==> config.mk <==
export PLATFORM = asap7
export DESIGN_NAME = lsu
export DESIGN_NICKNAME = d
export VERILOG_FILES = /design/src/rtl/lsu.sv
export SDC_FILE = /design/constraint.sdc
export NUM_CORES = 1
export LEC_CHECK = 0
export BUFFER_PORTS_ARGS = -buffer_cell BUFx4_ASAP7_75t_R
export CAP_MARGIN = 10
export CORE_ASPECT_RATIO = 0.6
export CORE_MARGIN = 2
export CORE_UTILIZATION = 55
export CORNER = BC
export CTS_CLUSTER_DIAMETER = 40
export DETAILED_ROUTE_END_ITERATION = 8
export GPL_TIMING_DRIVEN = 0
export PLACE_DENSITY_LB_ADDON = 0.1
export SLEW_MARGIN = 20
export SYNTH_ARGS = -nofsm -noshare
export SYNTH_HDL_FRONTEND = slang
export SYNTH_SLANG_ARGS = --single-unit
==> constraint.sdc <==
# times in ps, capacitances in fF
create_clock -name clk -period 250 [get_ports clk]
set_input_delay 37.5 -clock clk [delete_from_list [all_inputs] [get_ports clk]]
set_output_delay 37.5 -clock clk [all_outputs]
set_load 2 [all_outputs]
==> src/rtl/lsu.sv <==
// lsu: single-outstanding RISC-V load/store unit with read-modify-write sub-word stores
// and a bounded wait for read data.
module lsu #(
   parameter int ADDR_W  = 13,
   parameter int TIMEOUT = 15
) (
   input  logic              clk,
   input  logic              rst_n,
   input  logic              req,
   input  logic              we,
   input  logic [2:0]        funct3,
   input  logic [ADDR_W-1:0] addr,
   input  logic [31:0]       wdata,
   output logic              busy,
   output logic              done,
   output logic              err,
   output logic [31:0]       rdata,
   output logic              mem_rd_en,
   output logic              mem_wr_en,
   output logic [ADDR_W-1:0] mem_addr,
   output logic [31:0]       mem_wr_data,
   input  logic [31:0]       mem_rd_data,
   input  logic              mem_rd_valid
);
   typedef enum logic [2:0] {IDLE, RD_REQ, RD_WAIT, WR, DONE} state_t;
   state_t state, state_nx;
   logic we_q, err_q, bad, timeout;
   logic [2:0] f3_q;
   logic [ADDR_W-1:0] addr_q;
   logic [31:0] wdata_q, word_q, mask, merged, load;
   logic [3:0] cnt;
   logic [4:0] sh;
   logic [7:0] b;
   logic [15:0] h;
   always_comb begin
      bad = funct3 == 3'b011 || funct3[2:1] == 2'b11 || (we && funct3[2]) ||
            (funct3[1:0] == 2'b01 && addr[0]) || (funct3[1:0] == 2'b10 && addr[1:0] != 2'b00);
      timeout = cnt == 4'(TIMEOUT - 1);
      state_nx = state;
      case (state)
         IDLE:    state_nx = !req ? IDLE : bad ? DONE : (we && funct3[1]) ? WR : RD_REQ;
         RD_REQ:  state_nx = RD_WAIT;
         RD_WAIT: state_nx = mem_rd_valid ? (we_q ? WR : DONE) : timeout ? DONE : RD_WAIT;
         WR:      state_nx = DONE;
         default: state_nx = IDLE;
      endcase
   end
   always_ff @(posedge clk or negedge rst_n)
      if (!rst_n) begin
         state   <= IDLE;
         we_q    <= 1'b0;
         f3_q    <= 3'b000;
         addr_q  <= '0;
         wdata_q <= '0;
         word_q  <= '0;
         err_q   <= 1'b0;
         cnt     <= '0;
      end else begin
         state <= state_nx;
         if (state == IDLE && req) begin
            we_q    <= we;
            f3_q    <= funct3;
            addr_q  <= addr;
            wdata_q <= wdata;
            err_q   <= bad;
         end
         if (state == RD_WAIT && mem_rd_valid) word_q <= mem_rd_data;
         if (state == RD_WAIT && !mem_rd_valid && timeout) err_q <= 1'b1;
         cnt <= (state == RD_WAIT && !mem_rd_valid && !timeout) ? cnt + 4'd1 : 4'd0;
      end
   // Halfword lanes rely on addr_q[0]=0, which the error check guarantees.
   always_comb begin
      sh     = {addr_q[1:0], 3'b000};
      mask   = (f3_q[0] ? 32'h0000_FFFF : 32'h0000_00FF) << sh;
      merged = f3_q[1] ? wdata_q : (word_q & ~mask) | ((wdata_q << sh) & mask);
      b      = word_q[sh +: 8];
      h      = addr_q[1] ? word_q[31:16] : word_q[15:0];
      load   = f3_q[1] ? word_q : f3_q[0] ? {{16{~f3_q[2] & h[15]}}, h} : {{24{~f3_q[2] & b[7]}}, b};
   end
   assign busy        = state != IDLE;
   assign done        = state == DONE;
   assign err         = done && err_q;
   assign mem_rd_en   = state == RD_REQ;
   assign mem_wr_en   = state == WR;
   assign mem_addr    = (state inside {RD_REQ, RD_WAIT, WR}) ? {addr_q[ADDR_W-1:2], 2'b00} : '0;
   assign mem_wr_data = mem_wr_en ? merged : 32'd0;
   assign rdata       = (done && !we_q && !err_q) ? load : 32'd0;
endmodule

Word-level counts from Yosys, hierarchy flattened
Index checks and enable logic that the tools add are counted.

operators by class
  $add $sub $neg = 1
  equal/unequal tests = 9
  shifts and indexed selects = 3
  mux-type cells = 18
  bitwise operators = 7
  reductions and logical operators = 25

operators by type and width
  cell                 number
  $mux 32              5
  $and 32x32->32       2
  $mux 16              2
  $not 32->32          1
  $or 32x32->32        1
  $shiftx 32x6->8      1
  $shl 16x5->32        1
  $shl 32x5->32        1
  $mux 3               5
  $mux 13              1
  $logic_and 1x1->1    12
  $pmux 3 s4           1
  $eq 3x2->1 const B   3
  $reduce_bool 3->1    2
  $add 4x1->4 const B  1
  $eq 2x2->1 const B   2
  $eq 4x4->1 const B   1
  $logic_not 1->1      4
  $logic_or 1x1->1     4
  $mux 4               1
  $reduce_bool 2->1    2
  $eq 3x1->1 const B   1
  $eq 3x3->1 const B   1
  $logic_not 3->1      1
  other kinds (5)      7

storage, ports and cells
  bits in registers = 89
  bits of input ports = 85
  output and inout bits = 82
  word-level logic and storage cells = 71

Logic depth before layout (Yosys ltp)
Gate-level depths: netlist (run 1).

  word-level depth = 8
  depth in mapped cells = 7
  mapped depth without buffers = 5

Worst setup path before layout (run 1)
No wires, ideal clock.

  path type = register to output
  from = reg f3_q[0]
  to = out rdata[16]
  data arrival time = 167.5 ps
  required time = 212.5 ps
  setup slack = 45.0 ps
  stages on the path, launching flop included = 6
  path buffers = 1
  cell sequence = DFFASRHQNx1 > AND2x2 > OA211x2 > OA211x2 > BUFx6f > OA21x2

between the ends
  cells in the longest elaborated chain, start to end = 3

RTL lines
  what                    RTL line  source
  from (decl)             28        logic [2:0] f3_q;
  from (signal assigned)  62        f3_q <= funct3;
  $mux 32 (2 in series)   78        load = f3_q[1] ? word_q : f3_q[0] ? {{16{~f3_q[2] & h[15]}}, h} : {{24{~f3_q[2] & b[7]}}, b};
  $mux 32                 87        assign rdata = (done && !we_q && !err_q) ? load : 32'd0;
  to (decl)               17        output logic [31:0] rdata,

Every way passes these cells.

Worst setup path after layout (run 1)
  from = reg addr_q[1]
  to = out rdata[16]

between the ends
  cells in the longest elaborated chain, start to end = 5
  elaborated cells between the ends (all ways) = 7
  classes of those cells = 1 x shift; 4 x mux; 2 x bitwise

RTL lines
  what                                               RTL line  source
  from (decl)                                        29        logic [ADDR_W-1:0] addr_q;
  from (signal assigned)                             63        addr_q <= addr;
  $shiftx 32x6->8 / $mux 16 (equally long branches)  76, 77
  $and 1x1->1                                        78
  $mux 32 * (2 in series)                            78
  $mux 32 *                                          87

Every way passes the cells marked *; elsewhere a longest branch is shown, timed or not.

==> summary.md, run 1 <==
| Metric | Value |
|---|---|
| Crit path arrival time | 241 ps |
| Post-route DRC | 0 |
| Syn avg cell area | ~0.14 um2 |
| Yosys Warn Count | 1 |
| Final Setup Violations | 64 |
| Routed WL | approximately 2.7 mm |
| M2 wire length | 856 um |
| Cell Pwr Density | between 30,000 and 40,000 nW/um2 |
| Hold WC Path Type | input port to async pin |
| Layout Area Growth over Synthesis | 37.0% |
| Post-Synthesis Cells | 613 |
| Slew margin rel. | 0.312 |
| CTS clk-pin slew, worst paths | roughly 20 ps |
| Tot GR Track Use | 0.113 |
| Seq/Total Area, Yosys | 0.396 |
| Final hold violations | 0 |
| Clk sinks | roughly 90 |
| Max Slew Vio Count | 0 |
| First drt pass iteration count | 4 |
| Worst Max-Slew Pin Slew | about 220 ps |
| Slack of the worst reg-to-reg path | 43 ps |
| Critical path type | register to primary output |
| Register area | 33.7 um2 |
| Setup TNS | -1323 ps |
| Initial cell density of the core | 0.565 |
| Total power | around 4.1 mW |
| Largest net degree at the start of global routing | 90 |
| Failing checks | setup timing |
| Mapped cell area | approximately 85 um2 |
| Iteration-0 DRC count of the detailed router | 395 |
| Total grt overflow | 0 |
| Vias per cell | about 7.9 |
| Maximum vdd ir drop | approximately 12 mV |
| Fin Clk Skew | 3.95 ps |
| Maximum clock path buffer count | 2 |
| Core Rows | 35 |
| Synth async-reset ratio | 1.00 |
| Status | finished with violations |
| Global-route wire length before repair | slightly below 4 mm |
| Final GP Congestion | around 0.62 |
| Leak pwr | around 68 nW |
| Finished Core Util | 0.774 |
| Maximum fanout along the worst path | 5 |
| Ant diodes | 0 |
| M4 wire len | a little over 500 um |
| Area of the multi-input gates | between 40 and 50 um2 |
| Clk root buf | BUFx4 |
| Fmax | 3590 MHz |
| RSZ-0062 raised after global routing | true |
| CTS buffer count | 9 |
| Distinct cells, synth | 35 |
| Die Y-Extent | between 10 and 15 um |
| Per-cell routed wire length | around 2.7 um |
| Final #Nets | roughly 1,000 |
| Design area | between 100 and 150 um2 |
| Crit path capture type | primary output |
| Max Cap Viol | 0 |
| Area of the core | ~150 um2 |
| Setup WS pre-CTS | 11.8 ps |
| Post-CTS Hold Buffers | 0 |
| Worst setup margin | -28.8 ps |
| Die width | between 20 and 25 um |
| Minimum clock period | roughly 280 ps |
| Fraction of layout cells with a size suffix above 1 | 0.448 |
| Latest clock arrival within the worst-skew pair | 49 ps |
| CTS tree | built |
| Port-buffer cells | roughly 160 |
| Top FF cell, synth | DFFASRHQNx1 |
| Post-synthesis register bit count | slightly below 90 |
| Detail Route M3 WL | 1.18 mm |
| Worst setup SP type | register |
| Worst Path Required | 213 ps |
| Layout fillers | roughly 700 |
| Final period util | 1.12 |
| Via Count | ~8,000 |
| Cell Area, Placed | about 110 um2 |
| Die area | about 270 um2 |
| H-tree levels | 3 |
| Post-DP HPWL | ~2.1 mm |
| # IOs | between 150 and 200 |
| Vias in the first global route | a little under 7,000 |
| Antenna violation net count after detailed routing | 0 |
==> worst paths after layout <==
kind,start,end,cells past startpoint
max in group asynchronous,rst_n,wdata_q[8],1
max,addr_q[1],rdata[16],7
min in group clk,wdata[23],wdata_q[23],2
min,rst_n,word_q[18],1
min reg2reg,we_q,state[0],2
max reg2reg,state[1],addr_q[4],7
==> cell type report <==
| cell class | instances | area share |
|---|---|---|
| Clock buffer | 12 | 0.0106 |
| Buffer | 53 | 0.0489 |
| Tap cell | 70 | 0.0175 |
| Sequential cell | 89 | 0.289 |
| Timing Repair Buffer | 200 | 0.190 |
| Multi-Input combinational cell | 444 | 0.397 |
| Inverter | 25 | 0.0109 |
| Clock inverter | 4 | 0.00287 |
| Tie cell | 91 | 0.0341 |
==> kinds of logic after synthesis <==
| logic type | share of synthesized area |
|---|---|
| and+or+nand+nor | 0.203 |
| DFF | 0.396 |
| xor gates and xnor gates | 0.00188 |
| other | 0.00103 |
| AOI/OAI and AO/OA | 0.333 |
| buffers and inverters | 0.0660 |
==> layer usage <==
metal | global-route usage | up-vias | share of wire
M6 | 0 | 0 | 0
M2 | 0.252 | 4065 | 0.32
M7 | 0 | - | 0
M1 | - | 2718 | -
M3 | 0.212 | 856 | 0.44
M5 | 0.0297 | 2 | 0.041
M4 | 0.0590 | 129 | 0.19
==> worst max-delay path: stages, from the launching register on <==
cell         delay, ps
DFFASRHQNx1         53
BUFx3               20
NAND2x2              7
OA211x2             28
OA211x2             32
BUFx6f              19
OA21x2              18
BUFx6f              13
==> cells in the mapped netlist (2+ instances only) <==
cell	number	area, um2
OR2x2	11	0.962
OAI21x1	12	1.40
BUFx2	34	2.48
OA211x2	36	4.20
NOR2x1	94	8.22
OA21x2	33	3.37
NAND2x2	2	0.292
BUFx3	15	1.31
BUFx6f	4	0.583
AND4x1	4	0.408
AND3x1	14	1.22
AOI221x1	15	3.06
AO221x1	8	1.17
AND2x2	30	2.62
INVx2	3	0.175
AO21x1	114	9.97
OA22x2	5	0.729
OR4x1	5	0.510
AOI211x1	16	2.80
NAND2x1	16	1.40
OR3x1	4	0.350
OR5x1	9	1.05
OA33x2	8	1.17
DFFASRHQNx1	89	33.7
INVx1	22	0.962
==> where the power goes <==
| group | switching [mW] | internal, mW |
|---|---|---|
| combinational | 1.23 | 1.36 |
| clock | 0.190 | 0.124 |
| sequential | 0.341 | 0.894 |
| total | 1.77 | 2.38 |
==> state kept, by name (all words and copies together) (netlist names) <==
signal,flops
addr_q,13
state,3
cnt,4
word_q,32
wdata_q,32
err_q,1
f3_q,3
we_q,1
==> through the flow <==
step,cells,hold slack [ps]
2_1_floorplan,702,20.6
3_3_place_gp,935,44.1
3_5_place_dp,935,44.9
4_1_cts,979,3.42
5_1_grt,988,1.58
6_report,988,2.82
==> timing repair <==
action | in CTS | in global routing
endpoints found under the setup margin | 75 | 74
pin swaps | 10 | 8
setup buffers | 26 | 7
gates cloned | 3 | 2
gates resized for setup | 153 | 17
==> cell usage in the layout, fill, tap and decap left out, types with 15 or more instances in the layout <==
master	n
BUFx2	18
OA211x2	36
NOR2x1	94
OA21x2	33
INVx1	21
TIEHIx1	89
BUFx6f	50
AND2x2	28
BUFx3	39
BUFx4f	38
AO21x1	113
BUFx4	112
AOI211x1	16
AOI221x1	15
DFFASRHQNx1	89
(Power assumes the default switching activity.)
==> run 2, diff against run 1 <==
- ABC_AREA: unset -> 1
- CORE_ASPECT_RATIO: 0.6 -> unset
==> run 2 against run 1 <==
Compared with the run above:
- the flow finishes with violations (hold timing, setup timing)
- clock skew shrank 1.1 ps
- sequential cell count is the same
- sequential power shrank 11%
- clock-buffer cell count is the same
- clock power grew 18%
- sequential share of layout area shrank 1.2 points
- routed wire length grew 0.15%
- core utilization grew 0.37 points
- register-to-register slack lost 3 ps
- synthesized cell count grew 14%
- via count grew 1.6%
- power grew 2.6%
- largest cell class unchanged
- largest power group unchanged
==> summary.md, run 2 <==
| Metric | Value |
|---|---|
| Gate power share | 0.653 |
| Max Slew Vio Count | 0 |
| Die width | 16.7 um |
| M2 wire length | around 850 um |
| M4 wire len | 359 um |
| Vias per cell | between 7 and 8 |
| WHS | -7.19 ps |
| Synth top cells by count | AO21x1 (127), DFFASRHQNx1 (89), NAND2x1 (79), AND3x1 (63), INVx1 (60) |
| # IOs | around 170 |
| Yosys Warn Count | 1 |
| Die area | roughly 280 um2 |
| Tot GR Track Use | 0.113 |
| Worst Max-Slew Pin Slew | 269 ps |
| Antenna violation net count after detailed routing | 0 |
| Final GP Congestion | 0.599 |
| Clk sinks | 89 |
| Ant diodes | 0 |
| Final Setup Violations | 63 |
| Top FF cell, synth | DFFASRHQNx1 |
| Seq pwr share | 0.259 |
| Mapped cell area | 88.6 um2 |
| Die Y-Extent | approximately 17 um |
| Critical path type | register to primary output |
| Port-buffer cells | about 160 |
| CTS clk-pin slew, worst paths | 23 ps |
| Status | finished with violations |
| Latest clock arrival within the worst-skew pair | 49 ps |
| Synth async-reset ratio | 1.00 |
| Largest net degree at the start of global routing | 90 |
| Max Cap Viol | 0 |
| Final #Nets | ~1,100 |
| Vias in the first global route | 7,392 |
| Failing checks | hold timing, setup timing |
| Switching part of the total | 0.441 |
| Cell Pwr Density | 34,800 nW/um2 |
| Most common cell after layout, fill and taps aside | AO21x1 |
| Hold WC Path Type | input port to async pin |
| RSZ-0062 raised after global routing | true |
| Fin Clk Skew | 2.82 ps |
| Routed WL | approximately 2.7 mm |
| Slew margin rel. | 0.158 |
| Post-DP HPWL | between 2 and 2.5 mm |
| Maximum fanout along the worst path | 8 |
| Largest cells by area after synthesis | DFFASRHQNx1 (38%), AO21x1 (13%), NAND2x1 (7.8%) |
| Crit path capture type | primary output |
| Total grt overflow | 0 |
| Per-cell routed wire length | about 2.4 um |
| CTS buffer count | 9 |
| Fraction of layout cells with a size suffix above 1 | 0.380 |
| Finished Core Util | 0.777 |
| Distinct cells, synth | 30 |
| H-tree levels | 3 |
| R2r worst-path depth | 9 |
| Area leader, netlist | DFFASRHQNx1 |
| Post-Synthesis Cells | 698 |
| Post-synthesis register bit count | slightly below 90 |
| Commonest non-fill, non-tap cells in the layout | AO21x1 (126), BUFx4 (117), DFFASRHQNx1 (89), TIEHIx1 (89), NAND2x1 (74) |
| Final hold violations | 6 |
| Crit path arrival time | ~230 ps |
| Clock network fraction of total power | 0.087 |
| Via Count | around 8,000 |
| Clk root buf | BUFx4 |
| First drt pass iteration count | 4 |
| Minimum clock period | 271 ps |
| Most frequent cell after synthesis | AO21x1 |
| Int Power | between 2 and 2.5 mW |
| Maximum clock path buffer count | 2 |
| Worst setup margin | -20.5 ps |
| Setup WS pre-CTS | slightly above 8 ps |
| Global-route wire length before repair | about 4.0 mm |
| Maximum vdd ir drop | approximately 9.6 mV |
| Worst Path Required | approximately 210 ps |
| Biggest regs | wdata_q: 32 flops, word_q: 32 flops, addr_q: 13 flops |
| Iteration-0 DRC count of the detailed router | between 150 and 200 |
| Syn avg cell area | roughly 0.13 um2 |
| Layout Area Growth over Synthesis | 37.7% |
| Worst setup SP type | register |
| CTS tree | built |
| Seq/Total Area, Yosys | 0.381 |
| Area of the core | between 150 and 200 um2 |
| Post-route DRC | 0 |
| Final period util | 1.08 |
| Layout fillers | between 800 and 900 |
| Detail Route M3 WL | between 1 and 1.5 mm |
| Leak pwr | ~73 nW |
| Switching power | around 1.9 mW |
| Top cell type's share of synthesized area | 0.381 |
| Initial cell density of the core | 0.565 |
| Core Rows | 46 |
| Fmax | 3700 MHz |
==> run 2: changes by cell type after synthesis, sizes merged, moves of 13 or more <==
| cell | before | now |
|---|---|---|
| NAND2 | 18 | 80 |
| AOI21 | 1 | 53 |
| AND3 | 15 | 65 |
| NOR2 | 94 | 50 |
| INV | 25 | 65 |
| OA211 | 36 | 9 |
| AND2 | 31 | 16 |
| AOI221 | 15 | 1 |
| AO21 | 114 | 127 |
| OA21 | 33 | 46 |
==> run 2: power groups by stage <==
stage	registers [mW]	logic (mW)	clock network, mW
6_report	1.10	2.78	0.371
5_1_grt	1.11	2.87	0.387
4_1_cts	1.09	2.66	0.371
3_5_place_dp	1.12	2.32	0
3_3_place_gp	1.11	2.29	0
2_1_floorplan	1.06	1.94	0
==> run 2: metrics by stage <==
step	hold slack, ps	total power, mW	cell area, um2	setup TNS [ps]	std cells
after floorplan	20.6	3.01	92.5	0	787
final	-7.19	4.25	122	-870	1103
after detailed placement	49.5	3.44	112	0	1042
after CTS	1.76	4.12	120	-758	1093
after global routing	0.0705	4.36	122	-1293	1103
after global placement	48.5	3.41	112	0	1042
==> run 2: cell type report <==
| class | instances | area (um2) | area share |
|---|---|---|---|
| Buffer | 57 | 6.39 | 0.0523 |
| Tie cell | 91 | 3.98 | 0.0326 |
| Tap cell | 92 | 2.68 | 0.0220 |
| Timing Repair Buffer | 208 | 22.3 | 0.183 |
| Inverter | 65 | 3.12 | 0.0256 |
| Multi-Input combinational cell | 485 | 47.7 | 0.391 |
| Sequential cell | 89 | 33.7 | 0.277 |
| Clock inverter | 4 | 0.598 | 0.00490 |
| Clock buffer | 12 | 1.56 | 0.0128 |
==> run 2: what timing repair did <==
action / CTS / global route
gates resized for setup: 115 / 34
endpoints found under the hold margin: 0 / 2
setup endpoints to repair: 64 / 70
hold buffers: 0 / 2
pin swaps: 28 / 19
setup buffers: 28 / 5
gates cloned: 7 / 4
==> run 2: path summary, 6_finish.rpt <==
| kind | from | slack [ps] | to |
|---|---|---|---|
| min in group clk | addr[4] | 2 | addr_q[4] |
| worst max register to register | state[0] | 40 | state[1] |
| worst min register to register | cnt[2] | 50 | cnt[2] |
| worst max-delay path | addr_q[1] | -21 | rdata[9] |
| worst min-delay path | rst_n | -7 | word_q[14] |
| max in group asynchronous | rst_n | 168 | wdata_q[25] |
==> run 2: worst max-delay path: stages, from the launching register on <==
cell and delay [ps]:
DFFASRHQNx1 49, BUFx6f 20, BUFx6f 14, AOI21x1 9, OAI21x1 10, BUFx3 18, BUFx6f 15, OAI21x1 10
NAND2x1 9, AOI21x1 12, BUFx4f 15
==> run 2: logic make-up (layout without fill, tap and decap cells) <==
| group | after synthesis | count (layout) | share of synthesized area |
|---|---|---|---|
| simple gates | 221 | 222 | 0.223 |
| xor+xnor | 1 | 1 | 0.00181 |
| other cells | 2 | 91 | 0.000987 |
| buf+inv | 123 | 346 | 0.0903 |
| flops | 89 | 89 | 0.381 |
| compound gates | 262 | 262 | 0.303 |
==> run 2: routing by layer <==
metal	vias to the layer above	global-route usage	part of all wire
M1	2849	-	-
M7	-	0	0
M3	700	0.229	0.49
M4	125	0.0412	0.13
M6	0	0	0
M5	0	0.0422	0.055
M2	4218	0.237	0.32
